<file path="src/rtl/vga_timing_receiver_if.sv">
// VGA receive link: sampled sync/pixel inputs towards the receiver and the
// active-window pixel stream plus timing status coming back out of it.
interface vga_timing_receiver_if;
  logic        hsync;
  logic        vsync;
  logic [15:0] rgb;
  logic [9:0]  pix_x;
  logic [9:0]  pix_y;
  logic [15:0] pix_data;
  logic        pix_valid;
  logic        frame_start;
  logic        locked;
  logic [10:0] h_period;
  logic [10:0] v_lines;
  logic [7:0]  err_cnt;

  modport master (
    output hsync, vsync, rgb,
    input  pix_x, pix_y, pix_data, pix_valid, frame_start,
    input  locked, h_period, v_lines, err_cnt
  );

  modport slave (
    input  hsync, vsync, rgb,
    output pix_x, pix_y, pix_data, pix_valid, frame_start,
    output locked, h_period, v_lines, err_cnt
  );
endinterface

</file>
<file path="src/rtl/vga_timing_receiver.sv">
// VGA timing receiver: measures line/frame timing from hsync/vsync, locks to the
// expected raster and then emits active-window pixel coordinates and data.
module vga_timing_receiver #(
  parameter int unsigned H_TOTAL     = 800,
  parameter int unsigned V_TOTAL     = 525,
  parameter int unsigned H_ACT_START = 144,
  parameter int unsigned V_ACT_START = 35,
  parameter int unsigned H_VALID     = 640,
  parameter int unsigned V_VALID     = 480,
  parameter bit          SYNC_POL    = 1'b1,
  parameter int unsigned LOCK_FRAMES = 2
) (
  input logic                  vga_clk,
  input logic                  sys_rst,
  vga_timing_receiver_if.slave vif
);

  // state  | meaning
  // SEARCH | no timing reference; waiting for the first frame boundary
  // TRACK  | counting consecutive good frames towards lock
  // LOCKED | timing confirmed; active-window pixels are emitted
  typedef enum logic [1:0] {
    SEARCH = 2'd0,
    TRACK  = 2'd1,
    LOCKED = 2'd2
  } state_t;

  localparam logic [10:0] H_TOT   = 11'(H_TOTAL);
  localparam logic [10:0] V_TOT   = 11'(V_TOTAL);
  localparam logic [10:0] H_BEG   = 11'(H_ACT_START);
  localparam logic [10:0] H_END   = 11'(H_ACT_START + H_VALID);
  localparam logic [10:0] V_BEG   = 11'(V_ACT_START);
  localparam logic [10:0] V_END   = 11'(V_ACT_START + V_VALID);
  localparam logic [10:0] H_TMO   = 11'(2 * H_TOTAL);
  localparam logic [10:0] CNT_MAX = 11'h7ff;
  localparam logic [7:0]  LOCK_N  = 8'(LOCK_FRAMES);

  state_t      state_q, state_d;
  logic        hs_prev_q, hs_prev_d;
  logic        vs_prev_q, vs_prev_d;
  logic [10:0] h_pos_q, h_pos_d;
  logic [10:0] v_pos_q, v_pos_d;
  logic        line_seen_q, line_seen_d;
  logic        vs_pend_q, vs_pend_d;
  logic        frame_err_q, frame_err_d;
  logic [7:0]  good_cnt_q, good_cnt_d;
  logic [10:0] h_period_q, h_period_d;
  logic [10:0] v_lines_q, v_lines_d;
  logic [7:0]  err_cnt_q, err_cnt_d;
  logic        locked_q, locked_d;
  logic        pix_valid_q, pix_valid_d;
  logic        frame_start_q, frame_start_d;
  logic [9:0]  pix_x_q, pix_x_d;
  logic [9:0]  pix_y_q, pix_y_d;
  logic [15:0] pix_data_q, pix_data_d;

  logic        hs_edge, vs_edge;
  logic        line_chk, line_err, boundary, timeout;
  logic        frame_good, lose_lock;
  logic [10:0] period;

  // h/v position tracking and line/frame measurement
  always_comb begin
    hs_prev_d = vif.hsync;
    vs_prev_d = vif.vsync;
    hs_edge   = (vif.hsync == SYNC_POL) && (hs_prev_q != SYNC_POL);
    vs_edge   = (vif.vsync == SYNC_POL) && (vs_prev_q != SYNC_POL);
    period    = h_pos_q + 11'd1;
    line_chk  = hs_edge && line_seen_q;
    line_err  = line_chk && (period != H_TOT);
    boundary  = hs_edge && (vs_pend_q || vs_edge);

    h_pos_d = (h_pos_q == CNT_MAX) ? CNT_MAX : h_pos_q + 11'd1;
    if (hs_edge) begin
      h_pos_d = '0;
    end
    timeout = !hs_edge && (h_pos_d == H_TMO);

    v_pos_d   = v_pos_q;
    vs_pend_d = vs_pend_q | vs_edge;
    v_lines_d = v_lines_q;
    if (boundary) begin
      v_pos_d   = '0;
      vs_pend_d = 1'b0;
      v_lines_d = v_pos_q + 11'd1;
    end else if (hs_edge && (v_pos_q != CNT_MAX)) begin
      v_pos_d = v_pos_q + 11'd1;
    end

    h_period_d = line_chk ? period : h_period_q;
  end

  // lock FSM and pixel output generation
  always_comb begin
    state_d     = state_q;
    good_cnt_d  = good_cnt_q;
    err_cnt_d   = err_cnt_q;
    line_seen_d = line_seen_q | hs_edge;
    frame_err_d = boundary ? 1'b0 : (frame_err_q | line_err);
    frame_good  = (v_lines_d == V_TOT) && !frame_err_q && !line_err;
    lose_lock   = 1'b0;

    case (state_q)
      SEARCH: begin
        if (boundary) begin
          state_d    = TRACK;
          good_cnt_d = '0;
        end
      end
      TRACK: begin
        if (boundary) begin
          if (frame_good) begin
            good_cnt_d = good_cnt_q + 8'd1;
            if (good_cnt_d == LOCK_N) begin
              state_d = LOCKED;
            end
          end else begin
            good_cnt_d = '0;
          end
        end
      end
      LOCKED: begin
        lose_lock = line_err || (boundary && !frame_good);
      end
      default: state_d = SEARCH;
    endcase

    // a fresh search must re-qualify the line period before trusting it
    if (timeout || lose_lock) begin
      state_d     = SEARCH;
      good_cnt_d  = '0;
      line_seen_d = 1'b0;
      frame_err_d = 1'b0;
    end
    if ((lose_lock || (timeout && (state_q == LOCKED))) && (err_cnt_q != 8'hff)) begin
      err_cnt_d = err_cnt_q + 8'd1;
    end

    locked_d = (state_d == LOCKED);

    pix_valid_d   = (state_q == LOCKED) &&
                    (h_pos_d >= H_BEG) && (h_pos_d < H_END) &&
                    (v_pos_d >= V_BEG) && (v_pos_d < V_END);
    pix_x_d       = pix_valid_d ? 10'(h_pos_d - H_BEG) : '0;
    pix_y_d       = pix_valid_d ? 10'(v_pos_d - V_BEG) : '0;
    pix_data_d    = pix_valid_d ? vif.rgb : '0;
    frame_start_d = pix_valid_d && (pix_x_d == '0) && (pix_y_d == '0);
  end

  always_ff @(posedge vga_clk) begin
    if (sys_rst) begin
      state_q       <= SEARCH;
      hs_prev_q     <= ~SYNC_POL;
      vs_prev_q     <= ~SYNC_POL;
      h_pos_q       <= '0;
      v_pos_q       <= '0;
      line_seen_q   <= 1'b0;
      vs_pend_q     <= 1'b0;
      frame_err_q   <= 1'b0;
      good_cnt_q    <= '0;
      h_period_q    <= '0;
      v_lines_q     <= '0;
      err_cnt_q     <= '0;
      locked_q      <= 1'b0;
      pix_valid_q   <= 1'b0;
      frame_start_q <= 1'b0;
      pix_x_q       <= '0;
      pix_y_q       <= '0;
      pix_data_q    <= '0;
    end else begin
      state_q       <= state_d;
      hs_prev_q     <= hs_prev_d;
      vs_prev_q     <= vs_prev_d;
      h_pos_q       <= h_pos_d;
      v_pos_q       <= v_pos_d;
      line_seen_q   <= line_seen_d;
      vs_pend_q     <= vs_pend_d;
      frame_err_q   <= frame_err_d;
      good_cnt_q    <= good_cnt_d;
      h_period_q    <= h_period_d;
      v_lines_q     <= v_lines_d;
      err_cnt_q     <= err_cnt_d;
      locked_q      <= locked_d;
      pix_valid_q   <= pix_valid_d;
      frame_start_q <= frame_start_d;
      pix_x_q       <= pix_x_d;
      pix_y_q       <= pix_y_d;
      pix_data_q    <= pix_data_d;
    end
  end

  assign vif.pix_x       = pix_x_q;
  assign vif.pix_y       = pix_y_q;
  assign vif.pix_data    = pix_data_q;
  assign vif.pix_valid   = pix_valid_q;
  assign vif.frame_start = frame_start_q;
  assign vif.locked      = locked_q;
  assign vif.h_period    = h_period_q;
  assign vif.v_lines     = v_lines_q;
  assign vif.err_cnt     = err_cnt_q;

endmodule

</file>
<file path="src/flat_wrapper.sv">
// flat-port wrapper written by rule: the top's interface ports become plain ports
module vga_timing_receiver_flat 
#(
  parameter int unsigned H_TOTAL     = 800,
  parameter int unsigned V_TOTAL     = 525,
  parameter int unsigned H_ACT_START = 144,
  parameter int unsigned V_ACT_START = 35,
  parameter int unsigned H_VALID     = 640,
  parameter int unsigned V_VALID     = 480,
  parameter bit          SYNC_POL    = 1'b1,
  parameter int unsigned LOCK_FRAMES = 2
)
  (vga_clk, sys_rst, vif_hsync, vif_vsync, vif_rgb, vif_pix_x, vif_pix_y, vif_pix_data, vif_pix_valid, vif_frame_start, vif_locked, vif_h_period, vif_v_lines, vif_err_cnt);
  vga_timing_receiver_if vif_i ();
  input logic vga_clk;
  input logic sys_rst;
  input wire logic [$bits(vif_i.hsync)-1:0] vif_hsync;
  input wire logic [$bits(vif_i.vsync)-1:0] vif_vsync;
  input wire logic [$bits(vif_i.rgb)-1:0] vif_rgb;
  output wire logic [$bits(vif_i.pix_x)-1:0] vif_pix_x;
  output wire logic [$bits(vif_i.pix_y)-1:0] vif_pix_y;
  output wire logic [$bits(vif_i.pix_data)-1:0] vif_pix_data;
  output wire logic [$bits(vif_i.pix_valid)-1:0] vif_pix_valid;
  output wire logic [$bits(vif_i.frame_start)-1:0] vif_frame_start;
  output wire logic [$bits(vif_i.locked)-1:0] vif_locked;
  output wire logic [$bits(vif_i.h_period)-1:0] vif_h_period;
  output wire logic [$bits(vif_i.v_lines)-1:0] vif_v_lines;
  output wire logic [$bits(vif_i.err_cnt)-1:0] vif_err_cnt;
  assign vif_i.hsync = vif_hsync;
  assign vif_i.vsync = vif_vsync;
  assign vif_i.rgb = vif_rgb;
  assign vif_pix_x = vif_i.pix_x;
  assign vif_pix_y = vif_i.pix_y;
  assign vif_pix_data = vif_i.pix_data;
  assign vif_pix_valid = vif_i.pix_valid;
  assign vif_frame_start = vif_i.frame_start;
  assign vif_locked = vif_i.locked;
  assign vif_h_period = vif_i.h_period;
  assign vif_v_lines = vif_i.v_lines;
  assign vif_err_cnt = vif_i.err_cnt;
  vga_timing_receiver #(.H_TOTAL(H_TOTAL), .V_TOTAL(V_TOTAL), .H_ACT_START(H_ACT_START), .V_ACT_START(V_ACT_START), .H_VALID(H_VALID), .V_VALID(V_VALID), .SYNC_POL(SYNC_POL), .LOCK_FRAMES(LOCK_FRAMES)) u_core (.vga_clk(vga_clk), .sys_rst(sys_rst), .vif(vif_i));
endmodule
</file>
<file path="config.mk">
export PLATFORM = ihp-sg13g2
export DESIGN_NAME = vga_timing_receiver_flat
export DESIGN_NICKNAME = d
export VERILOG_FILES = /design/src/rtl/vga_timing_receiver_if.sv /design/src/rtl/vga_timing_receiver.sv /design/src/flat_wrapper.sv
export SDC_FILE = /design/constraint.sdc
export NUM_CORES = 1
export LEC_CHECK = 0
export CAP_MARGIN = 20
export CORE_MARGIN = 20
export CORE_UTILIZATION = 45
export DETAILED_ROUTE_END_ITERATION = 6
export DONT_BUFFER_PORTS = 1
export GPL_TIMING_DRIVEN = 0
export MAX_ROUTING_LAYER = Metal4
export PLACE_DENSITY = 0.71
export SYNTH_ARGS = -nofsm -noshare
export SYNTH_HDL_FRONTEND = slang
export SYNTH_SLANG_ARGS = --single-unit
</file>
<file path="constraint.sdc">
create_clock -name vga_clk -period 3.95 [get_ports vga_clk]
set_input_delay 0.79 -clock vga_clk [delete_from_list [all_inputs] [get_ports vga_clk]]
set_output_delay 0.79 -clock vga_clk [all_outputs]
set_load 0.02 [all_outputs]
</file>
<file path="ihp-sg13g2_excerpts/config.mk">
# Excerpt of ihp-sg13g2/config.mk
# A value set with ?= is a default, which the design's own settings replace.
export DONT_USE_CELLS += \
sg13g2_lgcp_1 \
sg13g2_sighold \
sg13g2_slgcp_1 \
sg13g2_dfrbp_2
export IO_PLACER_V ?= Metal2
export IO_PLACER_H ?= Metal3
export CORE_MARGIN ?= 17.5
export PLACE_DENSITY ?= 0.65
export MIN_ROUTING_LAYER    ?= Metal2
export MAX_ROUTING_LAYER    ?= Metal5
</file>
<file path="ihp-sg13g2_excerpts/tech.lef">
# Excerpt of ihp-sg13g2/lef/sg13g2_tech.lef
LAYER Metal2
  TYPE ROUTING ;
  DIRECTION VERTICAL ;
  PITCH 0.48 ;
  WIDTH 0.20 ;
END Metal2
LAYER Metal3
  TYPE ROUTING ;
  DIRECTION HORIZONTAL ;
  PITCH 0.42 ;
  WIDTH 0.20 ;
END Metal3
LAYER Metal4
  TYPE ROUTING ;
  DIRECTION VERTICAL ;
  PITCH 0.48 ;
  WIDTH 0.20 ;
END Metal4
LAYER Metal5
  TYPE ROUTING ;
  DIRECTION HORIZONTAL ;
  PITCH 0.42 ;
  WIDTH 0.20 ;
END Metal5
# Excerpt of ihp-sg13g2/lef/sg13g2_stdcell.lef
SITE CoreSite
  CLASS CORE ;
  SIZE 0.48 BY 3.78 ;
END CoreSite
</file>
<file path="ihp-sg13g2_excerpts/setRC.tcl">
# Excerpt of ihp-sg13g2/setRC.tcl
# kohm/um and pF/um, for estimates until the routed wires are extracted.
set_layer_rc -layer Metal2 -resistance 2.53519E-03 -capacitance 1.69121E-04
set_layer_rc -layer Metal3 -resistance 1.54329E-03 -capacitance 1.82832E-04
set_layer_rc -layer Metal4 -resistance 6.31424E-04 -capacitance 1.66454E-04
set_layer_rc -layer Metal5 -resistance 6.84051E-04 -capacitance 8.57431E-05
set_wire_rc -signal -resistance 2.07259E-03 -capacitance 1.73072E-04
set_wire_rc -clock -resistance 2.48603E-03 -capacitance 1.44812E-04
</file>
<file path="ihp-sg13g2_excerpts/cells.lib">
/* An excerpt, not the whole library; the values are those that the flow read. Cells: for some kinds
   of gate, the type with the most total area after synthesis of the first run. Some cells of the
   worst setup path after layout of the first run are included. Some of that path's arcs have their
   delay table, with only the index points near the path's slews and loads. Further tables are
   examples, with their first few index points only. Everything else is left out. */
/* ihp-sg13g2/lib/sg13g2_stdcell_typ_1p20V_25C.lib */
library (sg13g2_stdcell_typ_1p20V_25C) {
  delay_model : table_lookup;
  capacitive_load_unit (1,pf);
  leakage_power_unit : "1pW";
  time_unit : "1ns";
  voltage_unit : "1V";
  nom_temperature : 25;
  nom_voltage : 1.2;
  operating_conditions (sg13g2_stdcell_typ_1p20V_25C) {
    process : 1;
    temperature : 25;
    voltage : 1.2;
  }
  power_lut_template (POWER_7x7ds1) {
    variable_1 : input_transition_time;
    variable_2 : total_output_net_capacitance;
  }
  lu_table_template (TIMING_DELAY_7x7ds1) {
    variable_1 : input_net_transition;
    variable_2 : total_output_net_capacitance;
  }
  power_lut_template (passive_POWER_7x1ds1) {
    variable_1 : input_transition_time;
  }
  cell (sg13g2_a21oi_1) {
    area : 9.072;
    cell_leakage_power : 114.477;
    pin (Y) {
      direction : "output";
      function : "!((A1*A2)+B1)";
      timing () {
        related_pin : "A2";
        timing_sense : negative_unate;
        timing_type : combinational;
        cell_rise (TIMING_DELAY_7x7ds1) {
          index_1 ("0.0966, 0.174");
          index_2 ("0.001, 0.0234");
          values ( \
            "0.0831245, 0.219637", \
            "0.100136, 0.247476" \
          );
        }
      }
    }
    pin (A1) {
      direction : "input";
      capacitance : 0.00301392;
    }
    pin (A2) {
      direction : "input";
      capacitance : 0.00304949;
    }
    pin (B1) {
      direction : "input";
      capacitance : 0.00287829;
    }
  }
  cell (sg13g2_and2_1) {
    area : 9.072;
    cell_leakage_power : 137.61;
    pin (X) {
      direction : "output";
      function : "(A*B)";
    }
    pin (A) {
      direction : "input";
      capacitance : 0.00254256;
    }
    pin (B) {
      direction : "input";
      capacitance : 0.00253612;
    }
  }
  cell (sg13g2_and4_1) {
    area : 14.5152;
    pin (X) {
      direction : "output";
      function : "(A*B*C*D)";
      timing () {
        related_pin : "C";
        timing_sense : positive_unate;
        timing_type : combinational;
        cell_rise (TIMING_DELAY_7x7ds1) {
          index_1 ("0.0966, 0.174, 0.3294");
          index_2 ("0.001, 0.0234");
          values ( \
            "0.163985, 0.247489", \
            "0.185561, 0.270213", \
            "0.219531, 0.307341" \
          );
        }
      }
    }
    pin (A) {
      direction : "input";
      capacitance : 0.00236977;
    }
    pin (B) {
      direction : "input";
      capacitance : 0.00249579;
    }
    pin (C) {
      direction : "input";
      capacitance : 0.00249119;
    }
    pin (D) {
      direction : "input";
      capacitance : 0.00249915;
    }
  }
  cell (sg13g2_buf_1) {
    area : 7.2576;
    pin (X) {
      direction : "output";
      function : "A";
      timing () {
        related_pin : "A";
        timing_sense : positive_unate;
        timing_type : combinational;
        cell_rise (TIMING_DELAY_7x7ds1) {
          index_1 ("0.0186, 0.0966, 0.174");
          index_2 ("0.0234, 0.039, 0.0648");
          values ( \
            "0.115315, 0.158891, 0.230819", \
            "0.149228, 0.192875, 0.26469", \
            "0.170779, 0.214343, 0.286279" \
          );
        }
      }
    }
    pin (A) {
      direction : "input";
      capacitance : 0.00226339;
    }
  }
  cell (sg13g2_dfrbpq_1) {
    area : 48.9888;
    cell_leakage_power : 510.516;
    pin (Q) {
      direction : "output";
      function : "IQ";
    }
    pin (CLK) {
      direction : "input";
      capacitance : 0.00276968;
      internal_power () {
        rise_power (passive_POWER_7x1ds1) {
          index_1 ("0.0186, 0.0966");
          values ( \
            "0.0110468, 0.0106605" \
          );
        }
      }
    }
    pin (D) {
      direction : "input";
      capacitance : 0.00141962;
    }
    pin (RESET_B) {
      direction : "input";
      capacitance : 0.00508666;
    }
    ff (IQ,IQN) {
      clear : "RESET_B'";
      clocked_on : "CLK";
      next_state : "D";
    }
  }
  cell (sg13g2_nand2_1) {
    area : 7.2576;
    cell_leakage_power : 81.2456;
    pin (Y) {
      direction : "output";
      function : "!(A*B)";
    }
    pin (A) {
      direction : "input";
      capacitance : 0.00288593;
    }
    pin (B) {
      direction : "input";
      capacitance : 0.00297812;
    }
  }
  cell (sg13g2_nand2b_1) {
    area : 9.072;
    pin (Y) {
      direction : "output";
      function : "!(!A_N*B)";
      timing () {
        related_pin : "B";
        timing_sense : negative_unate;
        timing_type : combinational;
        cell_fall (TIMING_DELAY_7x7ds1) {
          index_1 ("0.0186, 0.0966");
          index_2 ("0.0234, 0.039, 0.0648");
          values ( \
            "0.132506, 0.196462, 0.302053", \
            "0.167966, 0.232847, 0.338875" \
          );
        }
      }
    }
    pin (A_N) {
      direction : "input";
      capacitance : 0.00224218;
    }
    pin (B) {
      direction : "input";
      capacitance : 0.00302537;
    }
  }
  cell (sg13g2_nor2_1) {
    area : 7.2576;
    cell_leakage_power : 82.9235;
    pin (Y) {
      direction : "output";
      function : "!(A+B)";
      internal_power () {
        related_pin : "B";
        rise_power (POWER_7x7ds1) {
          index_1 ("0.0186, 0.0966");
          index_2 ("0.001, 0.0234, 0.039");
          values ( \
            "0.00214703, 0.00254861, 0.00255102", \
            "0.00206685, 0.00230515, 0.00233929" \
          );
        }
      }
    }
    pin (A) {
      direction : "input";
      capacitance : 0.00304068;
    }
    pin (B) {
      direction : "input";
      capacitance : 0.00291906;
    }
  }
}
</file>
* Use of the excerpt's cells after synthesis of the first run
** Cells by type
- dfrbpq_1 :: count 104, area of all instances 5094.8 µm²
- nor2_1 :: count 88, area of all instances 638.7 µm²
- a21oi_1 :: count 50, area of all instances 453.6 µm²
- nand2_1 :: count 45, area of all instances 326.6 µm²
- and2_1 :: count 31, area of all instances 281.2 µm²
- buf_1 :: count 34, area of all instances 246.8 µm²
- and4_1 :: count 15, area of all instances 217.7 µm²
- nand2b_1 :: count 13, area of all instances 117.9 µm²
- types not in the excerpt (30) :: count 230, area of all instances 2697.9 µm²
- total :: count 610, area of all instances 10075.2 µm²

* Worst setup path after layout of the first run, arc by arc
Extracted parasitics: loads include the wires, and delays are computed at the effective capacitance, not at the whole load.
** Start of the path
- Path type :: input to register
- Input arrival :: 0.7900 ns
** Arcs
- nand2b_1 :: arc B->Y, edge in and out rise->fall, input wire delay 0.0001 ns, input slew 0.0003 ns, load capacitance 0.0278 pF, cell delay 0.1416 ns, arrival at the output 0.9317 ns
- a21oi_1 :: arc A2->Y, edge in and out fall->rise, input wire delay 0.0006 ns, input slew 0.1662 ns, load capacitance 0.0144 pF, cell delay 0.1861 ns, arrival at the output 1.1184 ns
- buf_1 :: arc A->X, edge in and out rise->rise, input wire delay 0.0001 ns, input slew 0.1508 ns, load capacitance 0.0421 pF, cell delay 0.2161 ns, arrival at the output 1.3346 ns
- a21oi_1 :: arc B1->Y, edge in and out rise->fall, input wire delay 0.0004 ns, input slew 0.1770 ns, load capacitance 0.0146 pF, cell delay 0.1166 ns, arrival at the output 1.4517 ns
- a221oi_1 :: arc B2->Y, edge in and out fall->rise, input wire delay 0.0001 ns, input slew 0.1068 ns, load capacitance 0.0106 pF, cell delay 0.2256 ns, arrival at the output 1.6774 ns
- and4_1 :: arc C->X, edge in and out rise->rise, input wire delay 0.0002 ns, input slew 0.1958 ns, load capacitance 0.0068 pF, cell delay 0.2122 ns, arrival at the output 1.8897 ns
- a21oi_2 :: arc B1->Y, edge in and out rise->fall, input wire delay 0.0000 ns, input slew 0.0534 ns, load capacitance 0.0515 pF, cell delay 0.0992 ns, arrival at the output 1.9890 ns
- inv_8 :: arc A->Y, edge in and out fall->rise, input wire delay 0.0012 ns, input slew 0.1786 ns, load capacitance 0.0106 pF, cell delay 0.0433 ns, arrival at the output 2.0334 ns
- buf_1 :: arc A->X, edge in and out rise->rise, input wire delay 0.0001 ns, input slew 0.0375 ns, load capacitance 0.0506 pF, cell delay 0.1986 ns, arrival at the output 2.2322 ns
- buf_16 :: arc A->X, edge in and out rise->rise, input wire delay 0.0013 ns, input slew 0.2109 ns, load capacitance 0.0106 pF, cell delay 0.1284 ns, arrival at the output 2.3619 ns
- buf_1 :: arc A->X, edge in and out rise->rise, input wire delay 0.0001 ns, input slew 0.0263 ns, load capacitance 0.0291 pF, cell delay 0.1344 ns, arrival at the output 2.4964 ns
- and2_1 :: arc B->X, edge in and out rise->rise, input wire delay 0.0005 ns, input slew 0.1244 ns, load capacitance 0.0025 pF, cell delay 0.1140 ns, arrival at the output 2.6110 ns
** At the end point
- Data arrival time :: 2.6110 ns
- Required time :: 4.1341 ns
- Path slack :: 1.5231 ns

==> flow_metrics.env, run 1 <==
export IMPL_viasPerCell=5.86
export IMPL_wire_per_inst_um=25.1
export IMPL_dp_hpwl_um=15500
export IMPL_final_setup_worst_slack_ns=1.52
export IMPL_min_path_type="reg -> reg"
export IMPL_io_buffers=0
export IMPL_seq_area_um2=5090
export IMPL_antenna_cells=0
export IMPL_hold_viol=0
export IMPL_slew_headroom=0.816
export IMPL_die_h_um=190
export IMPL_drt_initial_drc_count=171
export IMPL_core_um2=21400
export IMPL_max_freq_ghz=0.412
export IMPL_drcViolationCount=0
export IMPL_tns_ns=0
export IMPL_grt_antenna_before_repair=0
export IMPL_area_growth_pct=17.6
export IMPL_status="finished, violations left"
export IMPL_maxCapViolCount=0
export IMPL_grt_pass1_vias=4560
export IMPL_gr_total_overflow=0
export IMPL_synthesis_area_um2=10100
export IMPL_fillers=1203
export IMPL_cts_clk_slew_worst_paths_ns=0.03
export IMPL_synth_largest_area_cell="dfrbpq_1"
export IMPL_tightest_slew_ns=0.462
export IMPL_htree_levels=4
export IMPL_cts_tree="done"
export IMPL_clk_latency_ns=0.30
export IMPL_post_cts_resize_count=0
export IMPL_yosys_warnings=1
export IMPL_finalSetupViolCount=0
export IMPL_syn_area_per_cell_um2=16.5
export IMPL_die_x_um=190
export IMPL_well_tap_count=0
export IMPL_worstPathArrival_ns=2.61
export IMPL_rows=38
export IMPL_pre_cts_slack_ns=1.37
export IMPL_first_pass_iters=4
export IMPL_period_share=0.614
export IMPL_holdWs_ns=0.307
export IMPL_final_core_util=0.553
export IMPL_required_ns=4.13
export IMPL_drv_slew=0
export IMPL_multi_input_area_um2=4160
export IMPL_power_mw=2.45
export IMPL_drive_gt1_frac=0.0597
export IMPL_clock_sinks=104
export IMPL_grt_max_degree=17
export IMPL_synth_area_leaders="dfrbpq_1 51%, nor2_1 6.3%, a21oi_1 4.5%, nand2_1 3.2%, nor3_1 2.9%"
export IMPL_yosysTopAreaCellShare=0.506
export IMPL_drtAntennaViolNets=0
export IMPL_grt_usage=0.101
export IMPL_cts_root_buf="buf_8"
export IMPL_critical_path_class="in -> reg"
export IMPL_cp_end_kind="flop"
export IMPL_grt_setup_unrepaired="false"
export IMPL_finClkSkew_ns=0.0127
export IMPL_initial_core_util=0.470
export IMPL_violations="max-fanout violations"
export IMPL_synth_seq_cells=104
export IMPL_io_pins=89
export IMPL_syn_inst=610
export IMPL_ys_seq_area_frac=0.506
export IMPL_grt_pass1_wl_um=29900
export IMPL_vias=4514
export IMPL_wl_um=19300
export IMPL_p_leak_nw=655
export IMPL_ir_drop_v=0.00255
export IMPL_period_minus_slack_ns=2.43
export IMPL_power_density_nw_per_um2=207
export IMPL_clock_path_buffers=2
export IMPL_post_cts_setup_buffer_count=0
export IMPL_cts_buffers_inserted=17
export IMPL_die_area_um2=36000
export IMPL_fin_nets=784
export IMPL_place_gp_congestion=0.676
export IMPL_cp_start_kind="input pin"
export IMPL_ys_types=38
export IMPL_drv_fanout=1
export IMPL_postCtsHoldBufs=0
export IMPL_cp_max_fo=8
-- placed cells by master, fill, tap and decap left out, types with 5 or more instances in the layout --
cell / Yosys / final
dfrbpq_1: 104 / 104
tiehi: 1 / 104
nor2_1: 88 / 88
buf_1: 34 / 66
a21oi_1: 50 / 50
nand2_1: 45 / 45
nor3_1: 32 / 32
and2_1: 31 / 31
inv_1: 19 / 27
o21ai_1: 24 / 24
xnor2_1: 19 / 19
buf_16: 3 / 19
nand3_1: 17 / 17
and4_1: 15 / 15
nor2b_1: 14 / 14
nand2b_1: 13 / 13
xor2_1: 13 / 13
nand4_1: 11 / 11
nor4_1: 11 / 11
buf_8: 9 / 10
a221oi_1: 9 / 9
buf_2: 8 / 8
a21o_1: 7 / 7
mux2_1: 5 / 5
-- cells by family (layout without fill, tap and decap cells) --
family,Yosys count,after routing,share of synthesized area
xor gates and xnor gates,32,32,0.0461
other,2,105,0.00144
DFF,104,104,0.506
AOI/OAI and AO/OA,98,98,0.0985
and+or+nand+nor,294,294,0.260
buffers and inverters,75,132,0.0798
muxes,5,5,0.00900
-- final timing paths --
path                                                to  depth (start not counted)          startpoint  slack (ns)
worst min-delay path                u_core.frame_err_q                          2  u_core.frame_err_q        0.31
worst min register to register      u_core.frame_err_q                          2  u_core.frame_err_q        0.31
worst max register to register  u_core.vif.pix_data[7]                         15   u_core.v_pos_q[2]        1.53
worst max-delay path            u_core.vif.pix_data[7]                         12           vif_vsync        1.52
-- per-layer routing --
metal   part of all wire  wire (um)  up-vias  GRT usage
Metal5                 0          0        -          -
Metal4             0.029        567        0   0.000991
Metal3              0.45       8630      113      0.117
Metal2              0.52      10100     2038      0.179
Metal1                 -          -     2363          -
-- worst max-delay path, stage by stage --
cell and delay, ns:
nand2b_1 0.14, a21oi_1 0.19, buf_1 0.22, a21oi_1 0.12
a221oi_1 0.23, and4_1 0.21, a21oi_2 0.10, inv_8 0.04
buf_1 0.20, buf_16 0.13, buf_1 0.13, and2_1 0.11
-- cells in the mapped netlist, drive strengths merged --
cell and n:
a21oi 53, buf 55, tiehi 1, xor2 13, or3 4, nand2 46
tielo 1, nand3b 4, inv 20, nor3 32, a221oi 9, mux2 5
or2 1, o21ai 24, a21o 8, nor2 88, a22oi 4, nand3 17
and2 31, and3 5, and4 15, nand4 11, xnor2 19, nor2b 14
nor4 12, or4 1, nand2b 13, dfrbpq 104
-- final cells by class --
class / instances / area share
repair buffers: 32 / 0.0196
inverters: 20 / 0.0103
plain buffers: 55 / 0.0576
flip-flops and latches: 104 / 0.430
clock buffers: 17 / 0.0632
clock inverters: 8 / 0.00368
multi-input cells: 429 / 0.351
tie cells: 105 / 0.0643
-- state kept, by name (all words and copies together), names as in the netlist, 8 cells and up --
register             count
u_core.vif.err_cnt       8
u_core.vif.h_period     11
u_core.vif.pix_data     16
u_core.vif.v_lines      11
u_core.v_pos_q          11
u_core.good_cnt_q        8
u_core.vif.pix_x        10
u_core.h_pos_q          11
u_core.vif.pix_y         9
-- power by group --
| part | switching, mW | internal, mW | total [mW] |
|---|---|---|---|
| sequential | 0.00984 | 1.44 | 1.45 |
| combinational | 0.0558 | 0.0246 | 0.0805 |
| clock | 0.304 | 0.612 | 0.916 |
| total | 0.369 | 2.08 | 2.45 |
-- stage by stage --
stage / std cells / instance area, um2
after CTS: 769 / 11800
after global placement: 713 / 10800
after detailed placement: 744 / 11000
final: 770 / 11800
after floorplan: 713 / 10800
after global routing: 770 / 11800
(Power assumes the default switching activity.)
==> run 2: changes to the inputs <==
--- a/config.mk
+++ b/config.mk
@@ -12,7 +12,7 @@
 export DONT_BUFFER_PORTS = 1
 export GPL_TIMING_DRIVEN = 0
 export MAX_ROUTING_LAYER = Metal4
-export PLACE_DENSITY = 0.71
+export PLACE_DENSITY = 0.73
 export SYNTH_ARGS = -nofsm -noshare
 export SYNTH_HDL_FRONTEND = slang
 export SYNTH_SLANG_ARGS = --single-unit
==> constraint.sdc (replaced) <==
create_clock -name vga_clk -period 2.1 [get_ports vga_clk]
set_input_delay 0.42 -clock vga_clk [delete_from_list [all_inputs] [get_ports vga_clk]]
set_output_delay 0.42 -clock vga_clk [all_outputs]
set_load 0.02 [all_outputs]
==> run 2 against run 1 <==
  * Via count is 0.80% higher
  * Sequential share of layout area is 0.34 points lower
  * Largest cell class unchanged
  * The run still ends with max-fanout violations unresolved
  * Highest routed layer unchanged
  * Clock power is 89% higher
  * Critical endpoint is now u_core.vif.pix_y[3]
  * Global-route usage is 0.18 points higher
==> flow_metrics.env, run 2 (synthesis results as in run 1) <==
export IMPL_reg2reg_depth=14
export IMPL_min_path_type="in -> reg"
export IMPL_power_density_nw_per_um2=386
export IMPL_cp_top_family="buffers and inverters"
export IMPL_violations="max-fanout violations"
export IMPL_drcViolationCount=0
export IMPL_well_tap_count=0
export IMPL_required_ns=2.27
export IMPL_period_share=0.938
export IMPL_fin_nets=789
export IMPL_die_h_um=190
export IMPL_fin_area_um2=11900
export IMPL_clock_sinks=104
export IMPL_startpoint="u_core.v_pos_q[1]"
export IMPL_use_metal4=0.00186
export IMPL_rr_startpoint="u_core.v_pos_q[1]"
export IMPL_maxCapViolCount=0
export IMPL_period_minus_slack_ns=1.97
export IMPL_cts_clk_slew_worst_paths_ns=0.03
export IMPL_cp_start_kind="flop"
export IMPL_placed_cell_area_um2=11000
export IMPL_grt_setup_unrepaired="false"
export IMPL_cts_buffers_inserted=17
export IMPL_p_leak_nw=656
export IMPL_slowest_stage="dfrbpq_1"
export IMPL_cts_tree="done"
export IMPL_wire_per_inst_um=25.0
export IMPL_place_gp_congestion=0.673
export IMPL_crit_cells=14
export IMPL_clk_latency_ns=0.30
export IMPL_top_usage_layer="Metal2"
export IMPL_crit_buf_inv=7
export IMPL_worstPathArrival_ns=2.14
export IMPL_grt_usage=0.102
export IMPL_ir_drop_v=0.00357
export IMPL_drive_gt1_frac=0.0723
export IMPL_dp_hpwl_um=15400
export IMPL_dpl_cell_count=744
export IMPL_viasPerCell=5.87
export IMPL_antenna_cells=0
export IMPL_finalSetupViolCount=0
export IMPL_metal3_usage=0.113
export IMPL_grt_antenna_before_repair=0
export IMPL_gr_total_overflow=0
export IMPL_holdWs_ns=0.204
export IMPL_cts_root_buf="buf_8"
export IMPL_postCtsHoldBufs=0
export IMPL_finClkSkew_ns=0.00530
export IMPL_reg2reg_to="u_core.vif.pix_y[3]"
export IMPL_slew_headroom=0.843
export IMPL_tightest_slew_ns=0.393
export IMPL_drv_slew=0
export IMPL_area_growth_pct=18.6
export IMPL_max_stage_delay_ns=0.19
export IMPL_die_x_um=190
export IMPL_rows=38
export IMPL_htree_levels=4
export IMPL_drtAntennaViolNets=0
export IMPL_wl_um=19400
export IMPL_grt_max_degree=17
export IMPL_fin_cells=775
export IMPL_critical_path_class="reg -> reg"
export IMPL_io_buffers=0
export IMPL_layout_common_cells="104 x tiehi, 103 x dfrbpq_1, 88 x nor2_1"
export IMPL_clock_path_buffers=2
export IMPL_die_area_um2=36000
export IMPL_largest_reg_flops=16
export IMPL_cp_cell_sequence="buf_8 -> buf_2 -> and4_1 -> buf_8 -> nand3_1 -> o21ai_1 -> a21o_2 -> buf_8 -> o21ai_1 -> a21oi_2 -> buf_1 -> buf_8 -> buf_2 -> a21oi_1"
export IMPL_grt_pass1_wl_um=30500
export IMPL_drt_initial_drc_count=199
export IMPL_hold_start="vif_rgb[6]"
export IMPL_crit_end="u_core.vif.pix_y[3]"
export IMPL_io_pins=89
export IMPL_grt_pass1_vias=4635
export IMPL_initial_core_util=0.470
export IMPL_hold_viol=0
export IMPL_cp_end_kind="flop"
export IMPL_drv_fanout=1
export IMPL_cp_common_cell="buf_8"
export IMPL_core_um2=21400
export IMPL_max_freq_ghz=0.507
export IMPL_status="finished, violations left"
export IMPL_r2r_slack_ns=0.13
export IMPL_metal2_usage=0.189
export IMPL_final_common_cell="tiehi"
export IMPL_cp_max_fo=8
export IMPL_vias=4550
export IMPL_first_pass_iters=4
==> run 2: changes by cell type in the layout (fill, tap and decap cells not counted), sizes merged <==
cell,previous run,this run
buf,104,109
==> run 2: worst min path at each step <==
stage / endpoint / slack (ns) / cells after the start
2_1_floorplan: u_core.frame_err_q / 0.28 / 2
3_3_place_gp: u_core.frame_err_q / 0.29 / 2
3_5_place_dp: u_core.h_pos_q[9] / 0.31 / 2
4_1_cts: u_core.vif.pix_data[14] / 0.18 / 1
5_1_grt: u_core.vif.pix_data[9] / 0.17 / 1
6_report: u_core.vif.pix_data[6] / 0.20 / 1
==> run 2: repair_timing <==
item	CTS	global route
setup endpoints to repair	25	30
pin swaps	2	6
gates resized for setup	2	14
setup buffers	3	2
gates cloned	0	0
==> run 2: cell type report <==
| cell class | instances | area [um2] |
|---|---|---|
| inverters | 20 | 122 |
| flip-flops and latches | 104 | 5100 |
| multi-input cells | 429 | 4170 |
| repair buffers | 37 | 318 |
| clock inverters | 8 | 43.5 |
| fillers | 1182 | 9490 |
| tie cells | 105 | 762 |
| clock buffers | 17 | 749 |
| plain buffers | 55 | 682 |
==> run 2: routing by layer <==
layer   vias up  wire, um
Metal5        -         0
Metal3      143      8330
Metal4        0       804
Metal2     2038     10300
Metal1     2369         -
==> run 2: report_power, final <==
group          switching [mW]  internal, mW
Combinational           0.104        0.0471
Sequential             0.0186          2.71
Clock                   0.575          1.15
Total                   0.698          3.91
==> run 2: metrics by stage <==
stage	power (mW)	setup slack, ns	setup TNS, ns	utilization
after CTS	4.63	0.0365	0	0.553
after global routing	4.73	0.0171	0	0.557
after floorplan	2.85	0.415	0	-
after global placement	2.89	0.112	0	0.505
after detailed placement	2.90	-0.130	-2.03	0.515
final	4.61	0.129	0	0.557
==> run 3: changes to the inputs <==
--- a/config.mk
+++ b/config.mk
@@ -6,13 +6,15 @@
 export NUM_CORES = 1
 export LEC_CHECK = 0
 export CAP_MARGIN = 20
+export CELL_PAD_IN_SITES_DETAIL_PLACEMENT = 0
+export CELL_PAD_IN_SITES_GLOBAL_PLACEMENT = 1
 export CORE_MARGIN = 20
 export CORE_UTILIZATION = 45
 export DETAILED_ROUTE_END_ITERATION = 6
 export DONT_BUFFER_PORTS = 1
 export GPL_TIMING_DRIVEN = 0
 export MAX_ROUTING_LAYER = Metal4
-export PLACE_DENSITY = 0.73
+export PLACE_DENSITY = 0.87
 export SYNTH_ARGS = -nofsm -noshare
 export SYNTH_HDL_FRONTEND = slang
 export SYNTH_SLANG_ARGS = --single-unit
==> run 3 against run 2 <==
  * The run still ends with max-fanout violations unresolved
  * Routed wire length rose by 2.2%
  * Final cell count is 0.65% higher
  * Core utilization up 0.36 points
  * First-iteration DRC count shrank 11%
  * Combinational power rose by 3%
  * Clock-buffer cell count unchanged
  * Critical path depth increased by 1
  * Clock power hardly changed
  * Total power about the same
  * Cell area grew 0.65%
==> flow_metrics.env, run 3 (synthesis results as in run 1) <==
export IMPL_status="finished, violations left"
export IMPL_violations="max-fanout violations"
export IMPL_die_area_um2=36000
export IMPL_io_buffers=0
export IMPL_dp_hpwl_um=15700
export IMPL_grt_antenna_before_repair=0
export IMPL_initial_core_util=0.470
export IMPL_first_pass_iters=4
export IMPL_p_leak_nw=656
export IMPL_cts_buffers_inserted=17
export IMPL_grt_pass1_vias=4531
export IMPL_cp_cell_sequence="buf_8 -> buf_4 -> and4_2 -> and3_2 -> o21ai_1 -> a21o_2 -> buf_8 -> o21ai_1 -> a21oi_2 -> buf_4 -> inv_8 -> buf_4 -> buf_16 -> buf_4 -> and2_1"
export IMPL_core_um2=21400
export IMPL_slowest_stage="and4_2"
export IMPL_vias=4501
export IMPL_well_tap_count=0
export IMPL_drt_initial_drc_count=177
export IMPL_final_core_util=0.561
export IMPL_final_common_cell="tiehi"
export IMPL_cts_tree="done"
export IMPL_drcViolationCount=0
export IMPL_cts_clk_slew_worst_paths_ns=0.03
export IMPL_layout_common_cells="104 x tiehi, 103 x dfrbpq_1, 88 x nor2_1"
export IMPL_fin_nets=794
export IMPL_holdWs_ns=0.200
export IMPL_cts_root_buf="buf_8"
export IMPL_finClkSkew_ns=0.0140
export IMPL_maxCapViolCount=0
export IMPL_grt_pass1_wl_um=30800
export IMPL_rows=38
export IMPL_drive_gt1_frac=0.0808
export IMPL_critical_path_class="reg -> reg"
export IMPL_place_gp_congestion=0.689
export IMPL_clock_path_buffers=2
export IMPL_largest_reg_flops=16
export IMPL_worstPathArrival_ns=2.18
export IMPL_max_stage_delay_ns=0.21
export IMPL_wire_per_inst_um=25.4
export IMPL_grt_usage=0.104
export IMPL_cp_max_fo=8
export IMPL_htree_levels=4
export IMPL_period_minus_slack_ns=1.99
export IMPL_fin_cells=780
export IMPL_drv_slew=0
export IMPL_cp_end_kind="flop"
export IMPL_slew_headroom=0.851
export IMPL_drtAntennaViolNets=0
export IMPL_min_path_type="in -> reg"
export IMPL_required_ns=2.28
export IMPL_io_pins=89
export IMPL_fillers=1151
export IMPL_drv_fanout=1
export IMPL_clock_sinks=104
export IMPL_gr_total_overflow=0
export IMPL_area_growth_pct=19.4
export IMPL_power_density_nw_per_um2=383
export IMPL_cp_start_kind="flop"
export IMPL_finalSetupViolCount=0
export IMPL_die_h_um=190
export IMPL_viasPerCell=5.77
export IMPL_wl_um=19800
export IMPL_period_share=0.949
export IMPL_max_freq_ghz=0.502
export IMPL_clk_latency_ns=0.31
export IMPL_hold_viol=0
export IMPL_cp_common_cell="buf_4"
export IMPL_die_x_um=190
export IMPL_ir_drop_v=0.00519
export IMPL_r2r_slack_ns=0.11
export IMPL_dpl_cell_count=745
export IMPL_grt_max_degree=17
export IMPL_antenna_cells=0
export IMPL_tightest_slew_ns=0.375
-- run 3: changes by cell type in the layout (fill, tap and decap cells not counted), moves of 2 or more --
cell	previous run	this run
buf_4	5	9
buf_1	64	67
nor4_1	11	9
nor4_2	1	3
-- run 3: path summary, 6_finish.rpt --
path | startpoint | endpoint | cells past startpoint
worst max-delay path | u_core.v_pos_q[5] | u_core.vif.pix_data[5] | 15
worst min-delay path | vif_vsync | u_core.vs_prev_q | 1
worst max register to register | u_core.v_pos_q[5] | u_core.vif.pix_data[5] | 15
worst min register to register | u_core.frame_err_q | u_core.frame_err_q | 2
-- run 3: power breakdown --
part           internal [mW]  switching [mW]
logic                 0.0495           0.107
clock network           1.15           0.568
registers               2.71          0.0181
-- run 3: final cells by class --
class / instances / area [um2] / share of cell area
plain buffers: 54 / 679 / 0.0564
clock inverters: 8 / 43.5 / 0.00362
flip-flops and latches: 104 / 5100 / 0.424
clock buffers: 17 / 749 / 0.0623
tie cells: 105 / 762 / 0.0634
repair buffers: 43 / 368 / 0.0306
inverters: 20 / 122 / 0.0101
multi-input cells: 429 / 4210 / 0.350
-- run 3: stage by stage --
| step | total power, mW | instance area (um2) | worst slack (ns) | TNS, ns |
|---|---|---|---|---|
| after floorplan | 2.85 | 10800 | 0.415 | 0 |
| after global placement | 2.89 | 10800 | 0.134 | 0 |
| after detailed placement | 2.90 | 11100 | -0.322 | -4.69 |
| after CTS | 4.64 | 11900 | 0.0433 | 0 |
| after global routing | 4.74 | 12000 | -0.00619 | -0.0248 |
| final | 4.60 | 12000 | 0.108 | 0 |
-- run 3: critical path, delay by kind of cell, from the launching register on --
kind | cells | cell delay, ns
AOI/OAI and AO/OA | 4 | 0.54
buffers and inverters | 8 | 0.65
DFF | 1 | 0.19
and+or+nand+nor | 3 | 0.48
-- run 3: repair_timing --
action	CTS	global route
setup endpoints to repair	26	32
pin swaps	4	7
gates resized for setup	8	15
gates cloned	0	0
setup buffers	8	3
hold buffers	0	0
-- run 3: per-layer routing --
layer | track usage | routed length (um) | up-vias
Metal5 | - | 0 | -
Metal1 | - | - | 2381
Metal3 | 0.122 | 9010 | 80
Metal4 | 0 | 397 | 0
Metal2 | 0.187 | 10400 | 2040
